<file path="src/rtl/rtc_pkg.sv">
// rtl/rtc_pkg.sv - shared types and field widths for the RTC access scheduler
package rtc_pkg;

  localparam int TIME_W = 24;
  localparam int DATE_W = 32;

  typedef enum logic [1:0] {
    ST_STARTUP,
    ST_IDLE,
    ST_ISSUE,
    ST_WAIT
  } state_t;

  typedef enum logic [1:0] {
    OP_NONE,
    OP_TIME,
    OP_DATE,
    OP_READ
  } op_t;

endpackage

</file>
<file path="src/rtl/rtc_poll_timer.sv">
// rtl/rtc_poll_timer.sv - free-running poll period counter with a one-cycle tick
module rtc_poll_timer #(
  parameter int unsigned POLL_CYCLES = 50_000_000
) (
  input  logic clk,
  input  logic rstn,
  output logic tick
);

  logic [31:0] cnt;

  assign tick = (cnt == 32'(POLL_CYCLES - 1));

  always_ff @(posedge clk or negedge rstn) begin
    if (!rstn) begin
      cnt <= '0;
    end else if (tick) begin
      cnt <= '0;
    end else begin
      cnt <= cnt + 32'd1;
    end
  end

endmodule

</file>
<file path="src/rtl/rtc_access_sched.sv">
// rtl/rtc_access_sched.sv - arbitrates set-time/set-date requests and periodic reads
// onto the PCF8563 controller and latches the last read time/date
module rtc_access_sched
  import rtc_pkg::*;
#(
  parameter int unsigned POLL_CYCLES    = 50_000_000,
  parameter int unsigned STARTUP_CYCLES = 100_000,
  parameter int unsigned TIMEOUT_CYCLES = 5_000_000
) (
  input  logic              clk,
  input  logic              rstn,
  input  logic              req_set_time,
  input  logic [TIME_W-1:0] req_time,
  input  logic              req_set_date,
  input  logic [DATE_W-1:0] req_date,
  output logic              cmd_set_time,
  output logic [TIME_W-1:0] cmd_time,
  output logic              cmd_set_date,
  output logic [DATE_W-1:0] cmd_date,
  output logic              cmd_read,
  input  logic              ctrl_set_done,
  input  logic              ctrl_read_done,
  input  logic [TIME_W-1:0] ctrl_time,
  input  logic [DATE_W-1:0] ctrl_date,
  output logic [TIME_W-1:0] rtc_time,
  output logic [DATE_W-1:0] rtc_date,
  output logic              rtc_valid,
  output logic              rtc_update,
  output logic              set_ack,
  output logic              busy,
  output logic              timeout_err
);

  state_t            state;
  op_t               op;
  logic [31:0]       cnt;
  logic              pend_time, pend_date, pend_read;
  logic [TIME_W-1:0] hold_time;
  logic [DATE_W-1:0] hold_date;
  logic              poll_tick;
  logic              take_date, take_time, take_read;
  logic              set_done_ok, read_done_ok;

  rtc_poll_timer #(
    .POLL_CYCLES(POLL_CYCLES)
  ) u_poll_timer (
    .clk (clk),
    .rstn(rstn),
    .tick(poll_tick)
  );

  // Fixed priority: date, then time, then read-back.
  always_comb begin
    take_date    = 1'b0;
    take_time    = 1'b0;
    take_read    = 1'b0;
    set_done_ok  = 1'b0;
    read_done_ok = 1'b0;
    if (state == ST_IDLE) begin
      take_date = pend_date;
      take_time = !pend_date && pend_time;
      take_read = !pend_date && !pend_time && pend_read;
    end
    if (state == ST_WAIT) begin
      set_done_ok  = ctrl_set_done && (op == OP_TIME || op == OP_DATE);
      read_done_ok = ctrl_read_done && (op == OP_READ);
    end
  end

  // A new request arriving in the consuming cycle keeps its flag set.
  always_ff @(posedge clk or negedge rstn) begin
    if (!rstn) begin
      pend_time <= 1'b0;
      pend_date <= 1'b0;
      pend_read <= 1'b0;
      hold_time <= '0;
      hold_date <= '0;
    end else begin
      if (req_set_time) begin
        pend_time <= 1'b1;
        hold_time <= req_time;
      end else if (take_time) begin
        pend_time <= 1'b0;
      end
      if (req_set_date) begin
        pend_date <= 1'b1;
        hold_date <= req_date;
      end else if (take_date) begin
        pend_date <= 1'b0;
      end
      if (poll_tick || set_done_ok) begin
        pend_read <= 1'b1;
      end else if (take_read) begin
        pend_read <= 1'b0;
      end
    end
  end

  always_ff @(posedge clk or negedge rstn) begin
    if (!rstn) begin
      state        <= ST_STARTUP;
      op           <= OP_NONE;
      cnt          <= '0;
      cmd_set_time <= 1'b0;
      cmd_set_date <= 1'b0;
      cmd_read     <= 1'b0;
      cmd_time     <= '0;
      cmd_date     <= '0;
      rtc_time     <= '0;
      rtc_date     <= '0;
      rtc_valid    <= 1'b0;
      rtc_update   <= 1'b0;
      set_ack      <= 1'b0;
      busy         <= 1'b0;
      timeout_err  <= 1'b0;
    end else begin
      cmd_set_time <= 1'b0;
      cmd_set_date <= 1'b0;
      cmd_read     <= 1'b0;
      rtc_update   <= 1'b0;
      set_ack      <= 1'b0;
      timeout_err  <= 1'b0;
      case (state)
        ST_STARTUP: begin
          if (cnt == 32'(STARTUP_CYCLES - 1)) begin
            cnt   <= '0;
            state <= ST_IDLE;
            busy  <= 1'b0;
          end else begin
            cnt  <= cnt + 32'd1;
            busy <= 1'b1;
          end
        end
        ST_IDLE: begin
          if (take_date) begin
            op       <= OP_DATE;
            cmd_date <= hold_date;
            state    <= ST_ISSUE;
            busy     <= 1'b1;
          end else if (take_time) begin
            op       <= OP_TIME;
            cmd_time <= hold_time;
            state    <= ST_ISSUE;
            busy     <= 1'b1;
          end else if (take_read) begin
            op    <= OP_READ;
            state <= ST_ISSUE;
            busy  <= 1'b1;
          end else begin
            busy <= 1'b0;
          end
        end
        ST_ISSUE: begin
          cmd_set_time <= (op == OP_TIME);
          cmd_set_date <= (op == OP_DATE);
          cmd_read     <= (op == OP_READ);
          cnt          <= '0;
          state        <= ST_WAIT;
        end
        ST_WAIT: begin
          if (set_done_ok) begin
            set_ack <= 1'b1;
            op      <= OP_NONE;
            state   <= ST_IDLE;
            busy    <= 1'b0;
          end else if (read_done_ok) begin
            rtc_time   <= ctrl_time;
            rtc_date   <= ctrl_date;
            rtc_update <= 1'b1;
            rtc_valid  <= 1'b1;
            op         <= OP_NONE;
            state      <= ST_IDLE;
            busy       <= 1'b0;
          end else if (cnt == 32'(TIMEOUT_CYCLES - 1)) begin
            timeout_err <= 1'b1;
            op          <= OP_NONE;
            state       <= ST_IDLE;
            busy        <= 1'b0;
          end else begin
            cnt <= cnt + 32'd1;
          end
        end
        default: begin
          state <= ST_STARTUP;
          cnt   <= '0;
        end
      endcase
    end
  end

endmodule

</file>
<file path="config.mk">
export PLATFORM = ihp-sg13g2
export DESIGN_NAME = rtc_access_sched
export DESIGN_NICKNAME = d
export VERILOG_FILES = /design/src/rtl/rtc_pkg.sv /design/src/rtl/rtc_poll_timer.sv /design/src/rtl/rtc_access_sched.sv
export SDC_FILE = /design/constraint.sdc
export NUM_CORES = 1
export LEC_CHECK = 0
export BUFFER_PORTS_ARGS = -buffer_cell sg13g2_buf_4
export CAP_MARGIN = 20
export CELL_PAD_IN_SITES_DETAIL_PLACEMENT = 1
export CELL_PAD_IN_SITES_GLOBAL_PLACEMENT = 2
export CORE_AREA = 20 20 242 245
export DETAILED_ROUTE_END_ITERATION = 7
export DIE_AREA = 0 0 262 265
export GPL_TIMING_DRIVEN = 0
export PLACE_DENSITY = 0.79
export SLEW_MARGIN = 20
export SYNTH_ARGS = -nofsm -noshare
export SYNTH_HDL_FRONTEND = slang
export SYNTH_SLANG_ARGS = --single-unit
</file>
<file path="constraint.sdc">
create_clock -name clk -period 1.7 [get_ports clk]
set_input_delay 0.255 -clock clk [delete_from_list [all_inputs] [get_ports clk]]
set_output_delay 0.255 -clock clk [all_outputs]
set_load 0.01 [all_outputs]
</file>
==> results of run 1 <==
report_power, final:
group / internal, uW / switching, uW
clock network: 3120 / 1680
logic: 2130 / 1660
registers: 9500 / 432
through the flow:
step	hold WS [ns]	TNS, ns	worst slack (ns)
floorplan	0.260	0	0.370
global placement	0.280	-100.28	-0.482
detailed placement	0.286	-4.05	-0.175
CTS	0.126	0	0.000955
global route	0.115	0	0.00324
finish	0.156	0	0.0887
what timing repair did:
item | in CTS | in global routing
gates resized for setup | 6 | 18
hold buffers | 0 | 0
setup buffers | 2 | 3
endpoints found under the setup margin | 40 | 51
pin swaps | 1 | 5
registers in the layout, indices dropped and copies added (netlist names):
| name | count |
|---|---|
| pend_read | 1 |
| rtc_valid | 1 |
| hold_date | 32 |
| rtc_update | 1 |
| cmd_set_date | 1 |
| cmd_time | 24 |
| pend_date | 1 |
| cmd_date | 32 |
| op | 2 |
| u_poll_timer.cnt | 32 |
| timeout_err | 1 |
| busy | 1 |
| pend_time | 1 |
| set_ack | 1 |
| state | 2 |
| cnt | 32 |
| cmd_read | 1 |
| cmd_set_time | 1 |
| hold_time | 24 |
| rtc_date | 32 |
| rtc_time | 24 |
cell usage in the layout (no fill, tap or decap), drive strengths merged, types with 9 or more instances in the layout:
cell / count
buf: 408
nand4: 22
a21oi: 17
nand3: 23
and4: 10
xor2: 9
o21ai: 34
dfrbpq: 247
nor4: 18
nand2: 26
mux2: 174
and2: 19
nor2: 46
nor3: 11
nor2b: 9
inv: 23
a21o: 10
xnor2: 21
path summary, 6_finish.rpt:
path                       cells past startpoint            startpoint                   end
max in group asynchronous                      7                  rstn          hold_time[8]
max                                           10               cnt[28]               cnt[25]
max reg2reg                                   10               cnt[28]               cnt[25]
min in group asynchronous                      3                  rstn          hold_date[7]
min reg2reg                                    1  u_poll_timer.cnt[30]  u_poll_timer.cnt[30]
min                                            2          req_date[25]         hold_date[25]
final cells by class:
| cell class | count | area (um2) |
|---|---|---|
| flip-flops and latches | 247 | 12100 |
| repair buffers | 309 | 4000 |
| plain buffers | 58 | 528 |
| multi-input cells | 483 | 6330 |
| fillers | 2899 | 23900 |
| clock inverters | 1 | 5.44 |
| clock buffers | 41 | 1660 |
| inverters | 22 | 120 |
kinds of logic after synthesis:
group	share of synthesized area
compound gates	0.0362
xor+xnor	0.0229
buf+inv	0.0341
flops	0.636
mux	0.166
simple gates	0.104
routing by layer:
layer / wire length, um / GRT usage / share of wire
Metal2: 20700 / 0.177 / 0.49
Metal3: 20800 / 0.138 / 0.50
Metal4: 412 / 0 / 0.0098
Metal5: 0 / 0 / 0
==> impl_metrics.tcl, run 1 <==
set metrics [dict create \
    grt-ovfl-total 0 \
    synth_warnings 1 \
    drive_above_1_share 0.285 \
    n_tap_cell 0 \
    crit_path_top_delay_cell "nor4_2" \
    dieWidth_um 262 \
    n_antenna_cell 0 \
    grt_pass1_vias 8106 \
    grt_pass1_wl_um 61900 \
    worstPathCellList "buf_1 -> nor4_1 -> nand2_1 -> nor4_2 -> a21o_1 -> buf_2 -> buf_8 -> buf_2 -> nor4_2 -> mux2_1" \
    fin_crit_sh 0.948 \
    holdCritPathClass "in2reg" \
    firstDrtPassIters 4 \
    drv_cap 0 \
    grt_max_degree 9 \
    cp-start-kind "register" \
    drc 0 \
    rsz0062_at_grt "no" \
    yosysMostFrequentCell "dfrbpq_1" \
    path_class "reg2reg" \
    hpwl_um 32800 \
    p_leak_uw 1.61 \
    synth_top_cell_area_share 0.636 \
    fp.coreArea_um2 48600 \
    path_buf_inv 4 \
    wl_per_cell_um 36.2 \
    final_cell_area_um2 24800 \
    syn_to_final_growth_pct 30.1 \
    yosys-top-cells-area "dfrbpq_1 64%, mux2_1 17%, nor2_1 1.8%, o21ai_1 1.6%, xnor2_1 1.6%" \
    htree_levels 3 \
    relSlewSlack 0.857 \
    io_buffers 235 \
    cts.sinks 247 \
    totalPowerFinal_uw 18500 \
    antenna_found_initial 0 \
    ys.flop_type "dfrbpq_1" \
    clockBufferDepth 3 \
    drv_fanout 0 \
    synth_top_area_cell "dfrbpq_1" \
    setup_viol 0 \
    synth-seq-cells 247 \
    ys_types 33 \
    cts_tree "built" \
    status "finished clean" \
    cts_made_buffers 40 \
    fp.dieArea_um2 69400 \
    max_freq_mhz 621 \
    slew_violations 0 \
    io_pins 238 \
    antenna_left 0 \
    fin_crit_ns 1.61 \
    synth_cells 810 \
    yosys-top-cells-count "247 x dfrbpq_1, 174 x mux2_1, 46 x nor2_1, 34 x o21ai_1, 28 x buf_1" \
    peakVddDrop_mv 14.0 \
    drt-initial-drc-count 255 \
    fin_util 0.509 \
    clk_pin_slew_ns 0.03 \
    die_h_um 265 \
    clk_latency_ns 0.29 \
    gp_congestion 0.584 \
    netlist_area_um2 19000 \
    required_ns 1.87 \
    fin_cells 1161 \
    syn_nets 928 \
    power_density_nw_per_um2 749 \
    grt_usage 0.0779 \
    nNetsFinal 1279 \
    rrSetupSlack_ns 0.09 \
    rows 58 \
    crit_fanout 8 \
    cp_top_family "simple AND/OR/NAND/NOR gates" \
    finClkSkew_ns 0.00573 \
    dpl_cell_area_um2 22900 \
    num_vias 7233 \
    via_per_inst 6.23 \
    start_util 0.391 \
    ys_seq_area_frac 0.636 \
    worst_pin_slew_ns 0.359 \
    max_stage_delay_ns 0.20 \
    postSynthAreaPerCell_um2 23.5 \
    dp.cells 1114 \
    crit_arrival_ns 1.78 \
    cp-end-kind "register" \
    hold_viol_final 0 \
    cts-root-buf "buf_8" \
    drt-total-wl_um 42000 \
]
(Power assumes the default switching activity.)
==> inputs of run 2 (changes only) <==
- ABC_AREA: not set -> 0
- CORE_AREA: 20 20 242 245 -> 35 35 259 262
- DIE_AREA: 0 0 262 265 -> 0 0 294 297
- SYNTH_HIERARCHICAL: not set -> 1
==> run 2 against run 1 <==
Compared with the run above: wire length grew 9.9%; count of clock-buffer cells in the layout is the same; final area grew 1.3%; final cell count grew 2.6%; non-clock buffer count grew 6; critical endpoint is now cnt[24]; maximum frequency grew 1.8%; synthesized area grew 1.6%.
==> impl_metrics.tcl, run 2 <==
set metrics [dict create \
    ys.flop_type "dfrbpq_1" \
    required_ns 1.86 \
    fin_setup_tns_ns 0 \
    status "finished clean" \
    io_pins 238 \
    syn_nets 948 \
    cp-start-kind "register" \
    drv_fanout 0 \
    path_class "reg2reg" \
    fp.coreArea_um2 49900 \
    final_common_cell "buf_4" \
    via_per_inst 6.24 \
    finClkSkew_ns 0.00887 \
    syn_to_final_growth_pct 29.8 \
    worst_pin_slew_ns 0.350 \
    cp-end-kind "register" \
    dpl_cell_area_um2 23300 \
    synth_top_area_cell "dfrbpq_1" \
    htree_levels 3 \
    cts-root-buf "buf_8" \
    fin_ws_ns 0.117 \
    dieWidth_um 294 \
    netlist_area_um2 19300 \
    dr_wl_metal4_um 336 \
    r2r-end "cnt[24]" \
    yosys-top-cells-area "dfrbpq_1 63%, mux2_1 16%, nand3_1 2.4%, xnor2_1 1.7%, nand2_1 1.4%" \
    p_leak_uw 1.66 \
    synth_top_cell_area_share 0.626 \
    rows 59 \
    final_cell_area_um2 25100 \
    synth_cells 830 \
    clk_pin_slew_ns 0.03 \
    crit_arrival_ns 1.74 \
    synth-seq-cells 247 \
    fin_crit_ns 1.58 \
    grt_pass1_wl_um 66600 \
    ys_types 35 \
    hold_viol_final 0 \
    drc 0 \
    setup_viol 0 \
    grt_usage 0.0675 \
    relSlewSlack 0.860 \
    reg2reg_depth 11 \
    gp_congestion 0.574 \
    crit_fanout 8 \
    cts_tree "built" \
    hold_buffers 0 \
    drv_cap 0 \
    clockBufferDepth 3 \
    num-fill-cells 2985 \
    rsz0062_at_grt "no" \
    num_vias 7437 \
    postSynthAreaPerCell_um2 23.3 \
    antenna_left 0 \
    place_ws_ns -0.151 \
    ys_seq_area_frac 0.626 \
    die_h_um 297 \
    n_tap_cell 0 \
    start_util 0.387 \
    fp.dieArea_um2 87300 \
    yosysMostFrequentCell "dfrbpq_1" \
    cts_made_buffers 40 \
    metal2_length_um 24200 \
    endpoint "cnt[24]" \
    cts.sinks 247 \
    drive_above_1_share 0.273 \
    hpwl_um 36900 \
    nNetsFinal 1309 \
    grt_pass1_vias 8217 \
    r2r-start "cnt[27]" \
    power_density_nw_per_um2 790 \
    slew_violations 0 \
    clk_latency_ns 0.29 \
    n_antenna_cell 0 \
    holdCritPathClass "in2reg" \
    drt-initial-drc-count 269 \
    peakVddDrop_mv 13.2 \
    antenna_found_initial 0 \
    firstDrtPassIters 4 \
    yosys-top-cells-count "247 x dfrbpq_1, 170 x mux2_1, 52 x nand3_1, 37 x nand2_1, 30 x buf_1" \
    drt-total-wl_um 46200 \
    grt_max_degree 9 \
    mostFrequentLayoutCells "249 x buf_4, 247 x dfrbpq_1, 170 x mux2_1, 103 x buf_1, 52 x nand3_1" \
    io_buffers 235 \
    max_freq_mhz 632 \
    rrSetupSlack_ns 0.12 \
    worstSetupStartpoint "cnt[27]" \
    wl_per_cell_um 38.8 \
    grt-ovfl-total 0 \
    fin_crit_sh 0.931 \
    synth_warnings 4 \
    wl_metal3_um 21700 \
]
[run 2: metal layers]
| layer | track usage | share of wire | vias to the layer above |
|---|---|---|---|
| Metal5 | 0 | 0 | - |
| Metal4 | 0 | 0.0073 | 0 |
| Metal3 | 0.114 | 0.47 | 39 |
| Metal2 | 0.160 | 0.52 | 3535 |
| Metal1 | - | - | 3863 |
[run 2: critical path: stages, from the launching register on]
cell	delay, ns
dfrbpq_1	0.16
buf_2	0.10
nor4_1	0.22
nand2_2	0.13
or4_1	0.23
buf_4	0.10
a22oi_1	0.07
buf_2	0.12
buf_8	0.08
buf_4	0.11
or3_1	0.09
nand3_1	0.05
[run 2: stage by stage]
stage	hold WS [ns]	total power, uW	utilization	instances
detailed placement	0.277	15100	0.466	1139
global route	0.113	20600	0.503	1191
floorplan	0.260	12300	-	830
CTS	0.119	20000	0.500	1182
finish	0.156	19800	0.503	1191
global placement	0.274	14900	0.456	1065
[run 2: worst min-delay path by stage]
stage,start,cells past startpoint,slack [ns],endpoint
after floorplan,u_poll_timer/cnt[31],1,0.26,u_poll_timer/cnt[31]
after global placement,u_poll_timer/cnt[31],1,0.27,u_poll_timer/cnt[31]
after detailed placement,u_poll_timer/cnt[31],1,0.28,u_poll_timer/cnt[31]
after CTS,ctrl_date[0],2,0.12,rtc_date[0]
after global routing,ctrl_time[10],2,0.11,rtc_time[10]
final,ctrl_date[25],2,0.16,rtc_date[25]
[run 2: timing repair]
| item | 4_1_cts | 5_1_grt |
|---|---|---|
| cloned | 0 | 0 |
| pin swaps | 0 | 2 |
| gates resized for setup | 6 | 14 |
| setup buffers | 1 | 9 |
| setup endpoints to repair | 49 | 69 |
[run 2: cell type report]
class	count	area [um2]	share of cell area
multi-input combinational	512	6620	0.264
buffer	54	528	0.0211
clock buffer	41	1660	0.0663
sequential	247	12100	0.483
timing repair buffer	319	4070	0.162
clock inverter	1	5.44	0.000217
inverter	17	94.3	0.00376
[run 2: power breakdown]
group	total (uW)	switching, uW	internal (uW)
clock network	4810	1680	3120
logic	4530	1960	2570
registers	10500	556	9930
total	19800	4200	15600
[run 2: cells by family (layout without fill, tap and decap cells)]
family | count (synthesis) | count (layout) | synth area share
and+or+nand+nor | 250 | 250 | 0.128
muxes | 170 | 170 | 0.160
DFF | 247 | 247 | 0.626
buffers and inverters | 71 | 432 | 0.0318
AOI/OAI and AO/OA | 60 | 60 | 0.0301
xor gates and xnor gates | 32 | 32 | 0.0240
